===== src/rtl/a8_bus_capture.sv =====
// A8 bus monitor in the clk200 domain: synchronises the bus, rebuilds PHI2 cycles,
// matches address windows, emits one cycle record per bus cycle and drives extsel/mpd claims.
`timescale 1ns/1ps
module a8_bus_capture #(
  parameter int NUM_WIN     = 4,
  parameter int SYNC_STAGES = 2,
  parameter int ADDR_DLY    = 8,
  parameter int CLK_TIMEOUT = 255
) (
  input  logic                   clk200,
  input  logic                   rst_n,
  input  logic                   a8_clk,
  input  logic                   a8_rw_n,
  input  logic                   a8_halt_n,
  input  logic                   a8_rst_n,
  input  logic                   a8_ref_n,
  input  logic [15:0]            a8_addr,
  input  logic [7:0]             a8_data,
  input  logic [16*NUM_WIN-1:0]  win_base,
  input  logic [16*NUM_WIN-1:0]  win_mask,
  input  logic [NUM_WIN-1:0]     win_en,
  input  logic [NUM_WIN-1:0]     win_ext,
  output logic                   cyc_valid,
  output logic [15:0]            cyc_addr,
  output logic [7:0]             cyc_data,
  output logic                   cyc_rw_n,
  output logic                   cyc_dma,
  output logic [NUM_WIN-1:0]     cyc_hit,
  output logic [2:0]             cyc_win,
  output logic                   a8_extsel_n,
  output logic                   a8_mpd_n,
  output logic                   clk_lost
);

  // state     | meaning
  // IDLE      | waiting for a PHI2 rise (also forced while clk_lost)
  // WAIT_ADDR | counting down to the address sample point
  // HIGH      | address latched, PHI2 high, claim may be active
  // DONE      | one-cycle record emission after PHI2 fall
  typedef enum logic [1:0] {IDLE, WAIT_ADDR, HIGH, DONE} state_t;

  localparam int SW   = 29;
  localparam int DW   = (ADDR_DLY < 2) ? 1 : $clog2(ADDR_DLY);
  localparam int WTMP = $clog2(CLK_TIMEOUT + 1);
  localparam int WW   = (WTMP > 8) ? WTMP : 8;
  // clk synchroniser resets high so a PHI2 already high at reset release is not a rise
  localparam logic [SW-1:0] SYNC_RST = {5'b11111, 24'h000000};

  logic [SW-1:0] sync_q [SYNC_STAGES];
  logic [SW-1:0] bus_s;
  logic          clk_s, rw_s, halt_s, rst_s, ref_s;
  logic [15:0]   addr_s;
  logic [7:0]    data_s;
  logic          clk_d, rise, fall;

  always_ff @(posedge clk200 or negedge rst_n) begin
    if (!rst_n) begin
      for (int i = 0; i < SYNC_STAGES; i++) sync_q[i] <= SYNC_RST;
    end else begin
      sync_q[0] <= {a8_clk, a8_rw_n, a8_halt_n, a8_rst_n, a8_ref_n, a8_addr, a8_data};
      for (int i = 1; i < SYNC_STAGES; i++) sync_q[i] <= sync_q[i-1];
    end
  end

  assign bus_s  = sync_q[SYNC_STAGES-1];
  assign clk_s  = bus_s[28];
  assign rw_s   = bus_s[27];
  assign halt_s = bus_s[26];
  assign rst_s  = bus_s[25];
  assign ref_s  = bus_s[24];
  assign addr_s = bus_s[23:8];
  assign data_s = bus_s[7:0];

  always_ff @(posedge clk200 or negedge rst_n) begin
    if (!rst_n) clk_d <= 1'b1;
    else        clk_d <= clk_s;
  end

  assign rise = clk_s & ~clk_d;
  assign fall = ~clk_s & clk_d;

  logic [NUM_WIN-1:0] hit_raw, hit;
  logic [2:0]         win_lo;
  logic               claim, claim_mpd;

  always_comb begin
    hit_raw = '0;
    for (int i = 0; i < NUM_WIN; i++)
      hit_raw[i] = win_en[i] &
                   (((addr_s ^ win_base[16*i +: 16]) & win_mask[16*i +: 16]) == 16'h0000);
    hit = (ref_s & halt_s & rst_s) ? hit_raw : '0;
    win_lo = 3'd0;
    for (int i = NUM_WIN - 1; i >= 0; i--)
      if (hit[i]) win_lo = 3'(i);
  end

  assign claim     = rw_s & (|(hit & win_ext));
  assign claim_mpd = claim & (addr_s[15:11] == 5'b11011);

  state_t        state, state_nxt;
  logic [DW-1:0] dly_cnt;
  logic          sample;

  always_ff @(posedge clk200 or negedge rst_n) begin
    if (!rst_n) state <= IDLE;
    else        state <= state_nxt;
  end

  always_comb begin
    state_nxt = state;
    sample    = 1'b0;
    if (clk_lost && !rise) begin
      state_nxt = IDLE;
    end else begin
      case (state)
        IDLE:      if (rise) state_nxt = WAIT_ADDR;
        WAIT_ADDR: begin
          if (rise)                 state_nxt = WAIT_ADDR;
          else if (fall)            state_nxt = IDLE;
          else if (dly_cnt == '0) begin
            sample    = 1'b1;
            state_nxt = HIGH;
          end
        end
        HIGH:      if (rise) state_nxt = WAIT_ADDR;
                   else if (fall) state_nxt = DONE;
        DONE:      state_nxt = rise ? WAIT_ADDR : IDLE;
        default:   state_nxt = IDLE;
      endcase
    end
  end

  always_ff @(posedge clk200 or negedge rst_n) begin
    if (!rst_n)                                 dly_cnt <= '0;
    else if (rise)                              dly_cnt <= DW'(ADDR_DLY - 1);
    else if (state == WAIT_ADDR && dly_cnt != '0) dly_cnt <= dly_cnt - 1'b1;
  end

  logic [15:0]        lat_addr;
  logic [7:0]         lat_data;
  logic               lat_rw, lat_dma, lat_claim, lat_mpd;
  logic [NUM_WIN-1:0] lat_hit;
  logic [2:0]         lat_win;
  logic               emit, claim_on;

  always_ff @(posedge clk200 or negedge rst_n) begin
    if (!rst_n) begin
      lat_addr  <= '0;
      lat_rw    <= 1'b1;
      lat_dma   <= 1'b0;
      lat_hit   <= '0;
      lat_win   <= '0;
      lat_claim <= 1'b0;
      lat_mpd   <= 1'b0;
    end else if (sample) begin
      lat_addr  <= addr_s;
      lat_rw    <= rw_s;
      lat_dma   <= ~halt_s;
      lat_hit   <= hit;
      lat_win   <= win_lo;
      lat_claim <= claim;
      lat_mpd   <= claim_mpd;
    end
  end

  // tracking every PHI2-high sample leaves the last one in place when the fall is seen
  always_ff @(posedge clk200 or negedge rst_n) begin
    if (!rst_n)     lat_data <= '0;
    else if (clk_s) lat_data <= data_s;
  end

  assign emit     = (state == HIGH) && (state_nxt == DONE);
  assign claim_on = (state == HIGH) && (state_nxt == HIGH);

  always_ff @(posedge clk200 or negedge rst_n) begin
    if (!rst_n) begin
      cyc_valid <= 1'b0;
      cyc_addr  <= '0;
      cyc_data  <= '0;
      cyc_rw_n  <= 1'b1;
      cyc_dma   <= 1'b0;
      cyc_hit   <= '0;
      cyc_win   <= '0;
    end else begin
      cyc_valid <= emit;
      if (emit) begin
        cyc_addr <= lat_addr;
        cyc_data <= lat_data;
        cyc_rw_n <= lat_rw;
        cyc_dma  <= lat_dma;
        cyc_hit  <= lat_hit;
        cyc_win  <= lat_win;
      end
    end
  end

  always_ff @(posedge clk200 or negedge rst_n) begin
    if (!rst_n) begin
      a8_extsel_n <= 1'b1;
      a8_mpd_n    <= 1'b1;
    end else begin
      a8_extsel_n <= ~(claim_on & lat_claim);
      a8_mpd_n    <= ~(claim_on & lat_mpd);
    end
  end

  // watchdog starts saturated so the clock counts as lost until the first rise
  logic [WW-1:0] wd_cnt;

  always_ff @(posedge clk200 or negedge rst_n) begin
    if (!rst_n) begin
      wd_cnt   <= WW'(CLK_TIMEOUT);
      clk_lost <= 1'b1;
    end else if (rise) begin
      wd_cnt   <= '0;
      clk_lost <= 1'b0;
    end else if (wd_cnt != WW'(CLK_TIMEOUT)) begin
      wd_cnt <= wd_cnt + 1'b1;
      if (wd_cnt == WW'(CLK_TIMEOUT - 1)) clk_lost <= 1'b1;
    end
  end

endmodule


===== config.mk =====
export PLATFORM = asap7
export DESIGN_NAME = a8_bus_capture
export DESIGN_NICKNAME = d
export VERILOG_FILES = /design/src/rtl/a8_bus_capture.sv
export SDC_FILE = /design/constraint.sdc
export NUM_CORES = 1
export LEC_CHECK = 0
export ABC_CLOCK_PERIOD_IN_PS = 1010
export BUFFER_PORTS_ARGS = -buffer_cell BUFx2_ASAP7_75t_R
export CAP_MARGIN = 10
export CORE_ASPECT_RATIO = 1.5
export CORE_MARGIN = 1
export CORE_UTILIZATION = 58
export CORNER = WC
export CTS_CLUSTER_DIAMETER = 15
export DETAILED_ROUTE_END_ITERATION = 12
export PLACE_DENSITY = 0.87
export SYNTH_ARGS = -nofsm -noshare
export SYNTH_HDL_FRONTEND = slang
export SYNTH_SLANG_ARGS = --single-unit

===== constraint.sdc =====
# times in ps, capacitances in fF
create_clock -name clk200 -period 1010 [get_ports clk200]
set_clock_uncertainty 10 [all_clocks]
set_input_delay 101 -clock clk200 [delete_from_list [all_inputs] [get_ports clk200]]
set_output_delay 101 -clock clk200 [all_outputs]
set_load 0.5 [all_outputs]

After elaboration in Yosys (flattened, before gate mapping). Cells that the tools add are included. W data, S select, Z words.

Bits of input ports: 167. Logic and storage cells: 103. Flip-flop bits (word level): 144.

Reductions and logical operators: 17. Mux-type cells: 26. Equal/unequal tests: 8. Bitwise logic cells: 26. Add/sub/neg operators: 2.

Operator list (count): $and A16 B16 Y16 (4); $logic_not A16 Y1 (4); $xor A16 B16 Y16 (4); $mux W2 (10); $mux W8 (2); $and A1 B1 Y1 (12); $mux W1 (9); $mux W3 (3); $add A8 B1 Y8 const B (1); $eq A2 B2 Y1 const B (4); $eq A8 B8 Y1 const B (1); $ne A8 B8 Y1 const B (1); $pmux W2 S4 (1); $reduce_bool A2 Y1 (3); $eq A5 B5 Y1 const B (1); $not A1 Y1 (5); $and A4 B4 Y4 (1); $logic_and A1 B1 Y1 (4); $mux W4 (1); $reduce_or A4 Y1 (1); $logic_not A3 Y1 (1); $reduce_bool A3 Y1 (1); $sub A3 B1 Y3 const B (1); $eq A2 B1 Y1 const B (1); other kinds (3) (3).

Longest topological paths before layout. Gate-level depths: netlist of run 1.

Depth after elaboration: 10. Mapped depth: 8.

Least setup slack after synthesis of run 1. OpenSTA, ideal clock, no wires.

Path type: reg2reg. Start point: reg sync_q (netlist bit bus_s[17]). End point: reg lat_win[0]. Data arrival time: 421.4 ps. Stages on the path, launching flop included: 7. Period minus slack after synthesis: 470.7 ps. Library setup time: 39.3 ps. Path slack: 539.3 ps. Path through: DFFASRHQNx1 XNOR2x2 AO222x2 OR5x1 OR2x2 OA21x2 OAI22x1.

Cells in the longest elaborated chain, start to end: 9.

Ends and longest elaborated chain: from (decl) (RTL line 49) `logic [SW-1:0] sync_q [SYNC_STAGES];`; $xor A16 B16 Y16 (RTL line 90) `(((addr_s ^ win_base[16*i +: 16]) & win_mask[16*i +: 16]) == 16'h0000);`; $and A16 B16 Y16 (RTL line 90); $logic_not A16 Y1 (RTL line 90); $and A1 B1 Y1 (RTL line 89) `hit_raw[i] = win_en[i] &`; $mux W4 * (RTL line 91) `hit = (ref_s & halt_s & rst_s) ? hit_raw : '0;`; $mux W2 (3 in series) (RTL line 94) `if (hit[i]) win_lo = 3'(i);`; $mux W3 * (RTL line 94); to (signal assigned) (RTL line 160) `lat_win <= win_lo;`; to (decl) (RTL line 143) `logic [2:0] lat_win;`.

Every way passes the cells marked *; elsewhere a longest branch is shown, timed or not. A chain may end at the register's enable or synchronous reset.

Worst setup path in the final report of run 1.
Start point: reg sync_q (netlist bit bus_s[28]). End point: reg cyc_addr[14].

Cells in the longest elaborated chain, start to end: 8.

Ends and longest elaborated chain: $not A1 Y1 (RTL line 80) `assign fall = ~clk_s & clk_d;`; $and A1 B1 Y1 (RTL line 80); $mux W2 (on tied branches) (RTL line 126, 119); $mux W2 (on tied branches) (RTL line 125, 118); $pmux W2 S4 (RTL line 115) `case (state)`; $mux W2 * (RTL line 112) `if (clk_lost && !rise) begin`; $eq A2 B2 Y1 * (RTL line 172) `assign emit = (state == HIGH) && (state_nxt == DONE);`; $logic_and A1 B1 Y1 * (RTL line 172); to (signal assigned) (RTL line 187) `cyc_addr <= lat_addr;`; to (decl) (RTL line 24) `output logic [15:0] cyc_addr,`.

Marked as above.

==> metrics, run 1 <==
first-iteration detailed-routing DRC count=148; largest net degree at the start of global routing=75; final hold violation count=0; Crit path max-delay family=simple AND/OR/NAND/NOR gates; fraction of power consumed by the clock network=0.298; unrepaired setup endpoints after global routing=no; clk buf depth=2; H-tree depth=4; fin util=0.802; first-pass GRT wire length=3420 µm; Power, Total=about 410 µW; routed length on M3=~1200 µm; Crit-path slowest cell=DFFASRHQNx1; Synth-to-Final Area Change=34.3%; M4 WL post-DR=234 µm; Clock transition at path regs=roughly 23 ps; M2 WL=629 µm; # setup viols final=0; Internal=~280 µW; total CTS buffers=17; share of cells above drive strength 1=0.440; Worst EP required=1085 ps; Post-DRT Antenna Nets=0; Netlist Area Pre-Place=95.8 µm²; worst skew pair latency=122 ps; number of port buffers=202; Slew headroom=0.257; Yosys cell types=33; Fin Setup TNS=0 ps; final non-filler cell total=roughly 1100; peak per-stage delay on the critical path=145 ps; Clock Sink Count=142; HPWL Detailed=1600 µm; combinational power share=0.267; dpl cells=1000; crit-path max FO=33; number of global-route vias before repair=roughly 7000; Pleak=1160 nW; final period utilization=0.655; critical path class=flop to flop; Least-Margin Pin Slew=238 ps; register area share after synthesis=0.562; FF+latch count, synth=between 100 and 150; GRT Residual Overflow=0; initial cell density of the core=0.597; Hold Crit Class=primary input to flop; nets@finish=approximately 1100; CTS resizes=0; Mapped Avg Cell Area=0.172 µm²; cell mode on critical path=AND2x2; # diodes=0; Post-Synthesis Cells=between 500 and 600; die area=between 200 and 250 µm²; DRT Pass-1 Iters=4; routed vias=6786; CTS Root Cell=BUFx4; CP Launch Type=flop; Core ar.=160 µm²; Setup crit end kind=flop; Switching Share=0.298; FMAX=1510 MHz; Switch Pwr=121 µW; DIE WIDTH=12.5 µm; DR WL/cell=2.01 µm; Ys Warns=1; Site Rows=57; most frequent cells in the layout=BUFx2 (264), DFFASRHQNx1 (142), TIEHIx1 (142); Slew Limit Fails=0; Routed WL=2190 µm; peak supply drop=about 1900 µV; Post-route DRC=0; routability cong.=between 0.5 and 0.6; total track usage=0.124; CTS tree=built; fin crit period=662 ps; via/cell ratio=6.21; result of the run=finished, final reports clean; commonest non-fill, non-tap cell in the layout=BUFx2; Pwr Density=3150 nW/µm²; CP Buf/Inv Count=1; maxcap violations=0; # IOs=between 200 and 250; Die Height=17.7 µm; Worst Path Arrival=737 ps; critical path, cell by cell=XNOR2x1 -> AND5x2 -> AND2x2 -> OAI22x1 -> BUFx2 -> AND2x2 -> AOI21x1; Flop pwr share=0.436
[worst reg2reg max path, stage by stage, from the launching register on]
cell	delay (ps)
DFFASRHQNx1	145
XNOR2x1	69
AND5x2	107
AND2x2	85
OAI22x1	39
BUFx2	88
AND2x2	61
AOI21x1	20
[cells by family (layout without fill, tap and decap cells)]
logic type | count (synthesis) | after routing | share of synthesized area
AOI/OAI and AO/OA | 109 | 109 | 0.140
and+or+nand+nor | 134 | 134 | 0.132
other | 2 | 143 | 0.000914
DFF | 142 | 142 | 0.562
buffers and inverters | 104 | 384 | 0.0547
xor gates and xnor gates | 66 | 66 | 0.111
[timing repair]
item / in CTS / in global routing
hold buffers: 59 / 1
endpoints found under the hold margin: 67 / 1
endpoints found under the setup margin: 0 / 0
setup buffers: 0 / 0
[layout make-up]
type	count	area [µm²]
sequential	142	53.8
fill	641	31.8
clock buffer	21	4.02
timing repair buffer	266	19.6
multi-input combinational	309	36.6
clock inverter	11	1.18
inverter	86	3.79
tie	143	6.25
tap	114	3.32
[per-stage QoR]
stage	worst slack [ps]	hold WS (ps)	cell area [µm²]
6_report	348	20.9	129
4_1_cts	355	12.5	128
3_3_place_gp	367	57.2	119
2_1_floorplan	539	48.2	102
3_5_place_dp	356	57.6	119
5_1_grt	331	13.0	129
[synthesized netlist by cell type, drive strengths merged]
cell / instances / area, µm²
OR2: 5 / 0.437
OA21: 6 / 0.612
AO22: 9 / 1.18
NOR2: 9 / 0.787
NAND3: 2 / 0.321
XNOR2: 65 / 10.4
TIELO: 1 / 0.0437
AND3: 24 / 2.10
AND5: 4 / 0.642
NOR3: 2 / 0.321
AND2: 46 / 4.02
BUF: 18 / 1.44
XOR2: 1 / 0.160
TIEHI: 1 / 0.0437
OA211: 4 / 0.467
OAI21: 3 / 0.350
OR3: 7 / 0.612
AOI21: 60 / 7.00
OR4: 10 / 1.02
AOI22: 18 / 2.62
OR5: 2 / 0.233
DFFASRHQN: 142 / 53.8
AND4: 7 / 0.714
NAND2: 16 / 1.40
OAI22: 2 / 0.292
AO21: 4 / 0.350
INV: 86 / 3.79
AO222: 3 / 0.525
[worst paths after layout]
kind	end	slack, ps	from	cells past startpoint
max in group asynchronous	wd_cnt[4]$_DFFE_PN1P_	686	rst_n	4
min reg2reg	bus_s[24]$_DFF_PN1_	52	sync_q[53]$_DFF_PN1_	1
max reg2reg	cyc_addr[14]$_DFFE_PN0P_	348	bus_s[28]$_DFF_PN1_	7
max	cyc_addr[14]$_DFFE_PN0P_	348	bus_s[28]$_DFF_PN1_	7
min in group asynchronous	cyc_addr[9]$_DFFE_PN0P_	26	rst_n	3
min	sync_q[32]$_DFF_PN0_	21	a8_data[3]	3
[state kept, by name (all words and copies together), names as in the netlist, 4 cells and up]
name / flops
sync_q: 29
cyc_data: 8
lat_addr: 16
cyc_addr: 16
lat_data: 8
bus_s: 29
cyc_hit: 4
lat_hit: 4
wd_cnt: 8
[power groups by stage]
| stage | Combinational [mW] | Clock, mW | Sequential [mW] |
|---|---|---|---|
| 6_report | 0.108 | 0.121 | 0.177 |
| 5_1_grt | 0.114 | 0.126 | 0.179 |
| 4_1_cts | 0.108 | 0.121 | 0.177 |
| 3_5_place_dp | 0.104 | 0 | 0.179 |
| 3_3_place_gp | 0.102 | 0 | 0.179 |
| 2_1_floorplan | 0.0732 | 0 | 0.174 |
[routing by layer]
layer,GRT usage,vias up,part of all wire
M1,-,2485,-
M2,0.235,3642,0.29
M3,0.262,508,0.53
M4,0.0506,151,0.11
M5,0.0646,0,0.080
M6,0,0,0
M7,0,-,0
No activity file was read; power rests on OpenSTA's default activity.
==> run 2, diff against run 1 <==
ABC_CLOCK_PERIOD_IN_PS = 605   (was 1010)
CORE_UTILIZATION = 49   (was 58)
PLACE_DENSITY = 0.79   (was 0.87)
clock period = 605 ps   (was 1010 ps; I/O delays follow)
==> run 2 against run 1 <==
Design area is 3.1% higher. Hold slack lost 16 ps. Combinational power increased by 70%. Worst setup slack got worse by 260 ps. Sequential power grew 67%. Count of clock-buffer cells in the layout down 2. Routed wire length decreased by 2.5%. Utilization decreased by 11 points. Via count rose by 2.6%. Critical path depth decreased by 1. Total power is 67% higher. Critical endpoint is now cyc_win[0]$_DFFE_PN0P_. Largest power group unchanged.
==> metrics, run 2 (synthesis gave the netlist of run 1 again) <==
# diodes=0; DRT Pass-1 Iters=4; routability cong.=0.566; Power, Total=679 µW; commonest non-fill, non-tap cell in the layout=BUFx2; r2r startpoint=clk_d$_DFF_PN1_; critical path class=flop to flop; Synth-to-Final Area Change=38.5%; # setup viols final=0; Clock Sink Count=roughly 140; first-iteration detailed-routing DRC count=around 110; number of port buffers=202; number of global-route vias before repair=6818; DIE WIDTH=roughly 13 µm; CP Launch Type=flop; Hold Crit Class=primary input to flop; peak supply drop=2610 µV; HPWL Detailed=1640 µm; worst skew pair latency=123 ps; fraction of power consumed by the clock network=0.295; maxcap violations=0; total CTS buffers=17; result of the run=finished, final reports clean; die area=256 µm²; nets@finish=1176; CTS Root Cell=BUFx4; reg2reg setup slack=89 ps; Routed WL=2140 µm; Worst Path Arrival=between 500 and 600 ps; hold endpoint=sync_q[57]$_DFF_PN1_; routed length on M3=1080 µm; Fin Setup TNS=0 ps; Worst EP required=678 ps; # IOs=roughly 200; crit-path max FO=33; clk buf depth=2; final hold violation count=0; Pleak=1210 nW; Flop pwr share=0.434; Least-Margin Pin Slew=approximately 180 ps; routed vias=6961; H-tree depth=4; largest net degree at the start of global routing=61; Internal=469 µW; initial cell density of the core=0.496; Core ar.=193 µm²; final period utilization=0.852; share of cells above drive strength 1=0.464; Slew Limit Fails=0; most frequent cells in the layout=BUFx2 (305), DFFASRHQNx1 (142), TIEHIx1 (142); Clock transition at path regs=24 ps; Post-route DRC=0; Setup WS post-layout=around 90 ps; Post-DRT Antenna Nets=0; worst slack at placement=95.5 ps; FMAX=1940 MHz; Pwr Density=between 5000 and 6000 nW/µm²; GRT Residual Overflow=0; Switch Pwr=between 200 and 250 µW; M4 WL post-DR=220 µm; Site Rows=63; combinational power share=0.271; CTS tree=built; first-pass GRT wire length=3360 µm; Setup crit end kind=flop; unrepaired setup endpoints after global routing=no; hold path depth=4; Hold Crit Start=a8_clk; M2 WL=around 680 µm; via/cell ratio=6.06; Switching Share=0.307; reg-to-reg endpoint=cyc_win[0]$_DFFE_PN0P_; fin crit period=516 ps; Die Height=19.1 µm; total track usage=0.104; DR WL/cell=1.86 µm; worst-case reg-to-reg path depth=6; Slew headroom=0.446
[run 2: routing by layer]
metal / vias to the layer above / global-route usage / part of all wire
M7: - / 0 / 0
M6: 0 / 0 / 0
M5: 0 / 0.0512 / 0.072
M4: 142 / 0.0384 / 0.10
M3: 504 / 0.214 / 0.51
M2: 3742 / 0.211 / 0.32
M1: 2573 / - / -
[run 2: critical path, cell delays in order (launching register included)]
cell and delay (ps):
DFFASRHQNx1 120, NAND2x1 79, AND4x1 70, OAI22x1 27
BUFx2 86, AND2x2 60, AOI21x1 19
[run 2: cell type report]
cell class	instances	area [µm²]
fillers	933	60.3
flip-flops and latches	142	53.8
multi-input cells	309	36.6
clock inverters	13	1.92
tie cells	143	6.25
well taps	126	3.67
inverters	86	3.79
clock buffers	19	3.62
repair buffers	310	22.9
[run 2: how the worst max path moves through the flow]
| stage | end | slack, ps | cells after the start | from |
|---|---|---|---|---|
| floorplan | lat_win[0]$_DFFE_PN0P_ | 134 | 6 | bus_s[17]$_DFF_PN0_ |
| global placement | lat_win[0]$_DFFE_PN0P_ | 105 | 6 | bus_s[8]$_DFF_PN0_ |
| detailed placement | cyc_addr[6]$_DFFE_PN0P_ | 96 | 6 | clk_d$_DFF_PN1_ |
| CTS | cyc_win[1]$_DFFE_PN0P_ | 90 | 6 | clk_d$_DFF_PN1_ |
| global route | cyc_addr[6]$_DFFE_PN0P_ | 70 | 6 | clk_d$_DFF_PN1_ |
| finish | cyc_win[0]$_DFFE_PN0P_ | 89 | 6 | clk_d$_DFF_PN1_ |
[run 2: stage by stage]
step,util,hold slack (ps),area [µm²],std cells
2_1_floorplan,-,7.66,102,698
3_3_place_gp,0.621,57.2,120,1019
3_5_place_dp,0.621,57.4,120,1019
4_1_cts,0.685,2.57,132,1142
5_1_grt,0.687,0.0274,133,1148
6_report,0.687,4.79,133,1148
[run 2: power by group through the flow]
stage	Combinational (mW)	Clock, mW	Sequential (mW)
finish	0.184	0.200	0.295
global route	0.195	0.209	0.298
CTS	0.184	0.201	0.295
detailed placement	0.176	0	0.299
global placement	0.172	0	0.298
floorplan	0.122	0	0.290
[run 2: timing repair]
| item | in CTS | in global routing |
|---|---|---|
| endpoints found under the hold margin | 105 | 6 |
| setup buffers | 0 | 0 |
| hold buffers | 91 | 6 |
==> run 3, diff against run 2 <==
PLACE_DENSITY = unset   (was 0.79)
PLACE_DENSITY_LB_ADDON = 0.1   (was unset)
==> run 3 against run 2 <==
Clock power rose by 3%. Utilization rose by 0.21 points. Routed wire length rose by 3.0%. Non-clock buffer count rose by 12. Hold slack improved by 1.0 ps. Die area did not move. Critical endpoint is now cyc_win[1]$_DFFE_PN0P_. Largest cell class unchanged.
==> metrics, run 3 (synthesis gave the netlist of run 1 again) <==
result of the run=finished, final reports clean; Post-CTS Setup Bufs=0; first-iteration detailed-routing DRC count=approximately 130; Core ar.=193 µm²; Synth-to-Final Area Change=38.9%; routed length on M3=1180 µm; worst skew pair latency=123 ps; routed vias=6928; routability cong.=0.573; HPWL Detailed=1710 µm; worst-case reg-to-reg path depth=7; Setup crit end kind=flop; die area=about 260 µm²; H-tree depth=4; DRT Pass-1 Iters=3; final period utilization=0.886; FMAX=1860 MHz; CP Launch Type=flop; Routed WL=approximately 2200 µm; Site Rows=63; critical path, cell by cell=INVx2 -> NAND2x1 -> AND4x1 -> OAI22x1 -> BUFx2 -> AND2x2 -> AOI21x1; worst slack at placement=80.3 ps; M2 WL=between 600 and 700 µm; Pwr Density=5160 nW/µm²; peak supply drop=2600 µV; unrepaired setup endpoints after global routing=no; CP Buf/Inv Count=2; Clock transition at path regs=21 ps; Fin Hold WS=5.82 ps; number of cells on the critical path=7; Setup WS post-layout=68.8 ps; Die Height=19.1 µm; Pleak=1220 nW; number of global-route vias before repair=7021; Crit path max-delay family=simple AND/OR/NAND/NOR gates; total CTS buffers=17; Slew headroom=0.444; GRT Residual Overflow=0; Hold Buf Count CTS=91; hold path depth=4; DIE WIDTH=13.4 µm; M4 WL post-DR=roughly 200 µm; fin crit period=536 ps; commonest non-fill, non-tap cell in the layout=BUFx2; clk buf depth=2; # setup viols final=0; most frequent cells in the layout=BUFx2 (321), DFFASRHQNx1 (142), TIEHIx1 (142); initial cell density of the core=0.496; Crit-path slowest cell=DFFASRHQNx1; CTS Root Cell=BUFx4; Least-Margin Pin Slew=around 180 ps; # diodes=0; largest net degree at the start of global routing=57; # IOs=approximately 200; nets@finish=1188; share of cells above drive strength 1=0.469; Worst EP required=678 ps; Fin Setup TNS=0 ps; critical path class=flop to flop; Post-route DRC=0; peak per-stage delay on the critical path=114 ps; final hold violation count=0; CTS tree=built; Worst Path Arrival=609 ps; maxcap violations=0; crit-path max FO=33; via/cell ratio=5.98; Clock Sink Count=142; number of port buffers=202; Hold Crit Class=primary input to flop; first-pass GRT wire length=approximately 3400 µm; Slew Limit Fails=0; Post-DRT Antenna Nets=0; DR WL/cell=1.90 µm; total track usage=0.107
run 3: cell type report:
cell class,instances,area (µm²)
Clock buffer,27,4.86
Clock inverter,3,0.233
Fill cell,978,59.9
Inverter,86,3.79
Multi-Input combinational cell,309,36.6
Sequential cell,142,53.8
Tap cell,126,3.67
Tie cell,143,6.25
Timing Repair Buffer,322,23.8
run 3: routing by layer:
metal	part of all wire	GRT usage	vias to the layer above
M5	0.065	0.0501	0
M4	0.090	0.0402	137
M6	0	0	0
M2	0.31	0.202	3752
M3	0.54	0.234	444
M1	-	-	2595
M7	0	0	-
run 3: worst paths after layout:
| path | from | end | slack, ps |
|---|---|---|---|
| min | a8_clk | sync_q[57]$_DFF_PN1_ | 6 |
| min reg2reg | sync_q[52]$_DFF_PN0_ | bus_s[23]$_DFF_PN0_ | 51 |
| min in group asynchronous | rst_n | cyc_rw_n$_DFFE_PN1P_ | 25 |
| max | bus_s[28]$_DFF_PN1_ | cyc_win[1]$_DFFE_PN0P_ | 69 |
| max in group asynchronous | rst_n | bus_s[18]$_DFF_PN0_ | 415 |
| max reg2reg | bus_s[28]$_DFF_PN1_ | cyc_win[1]$_DFFE_PN0P_ | 69 |
run 3: metrics by stage:
step	std cells	total power [mW]	util	area [µm²]
floorplan	698	0.411	-	102
global placement	1021	0.471	0.622	120
detailed placement	1021	0.475	0.622	120
CTS	1142	0.688	0.683	132
global route	1158	0.710	0.689	133
finish	1158	0.686	0.689	133
run 3: power breakdown:
group          internal [mW]  switching [mW]
registers              0.254          0.0403
logic                  0.109          0.0757
clock network          0.129          0.0772
run 3: tightest hold or removal path, stage by stage:
cell	delay [ps]
BUFx2	23
BUFx2	26
BUFx2	26
BUFx2	26
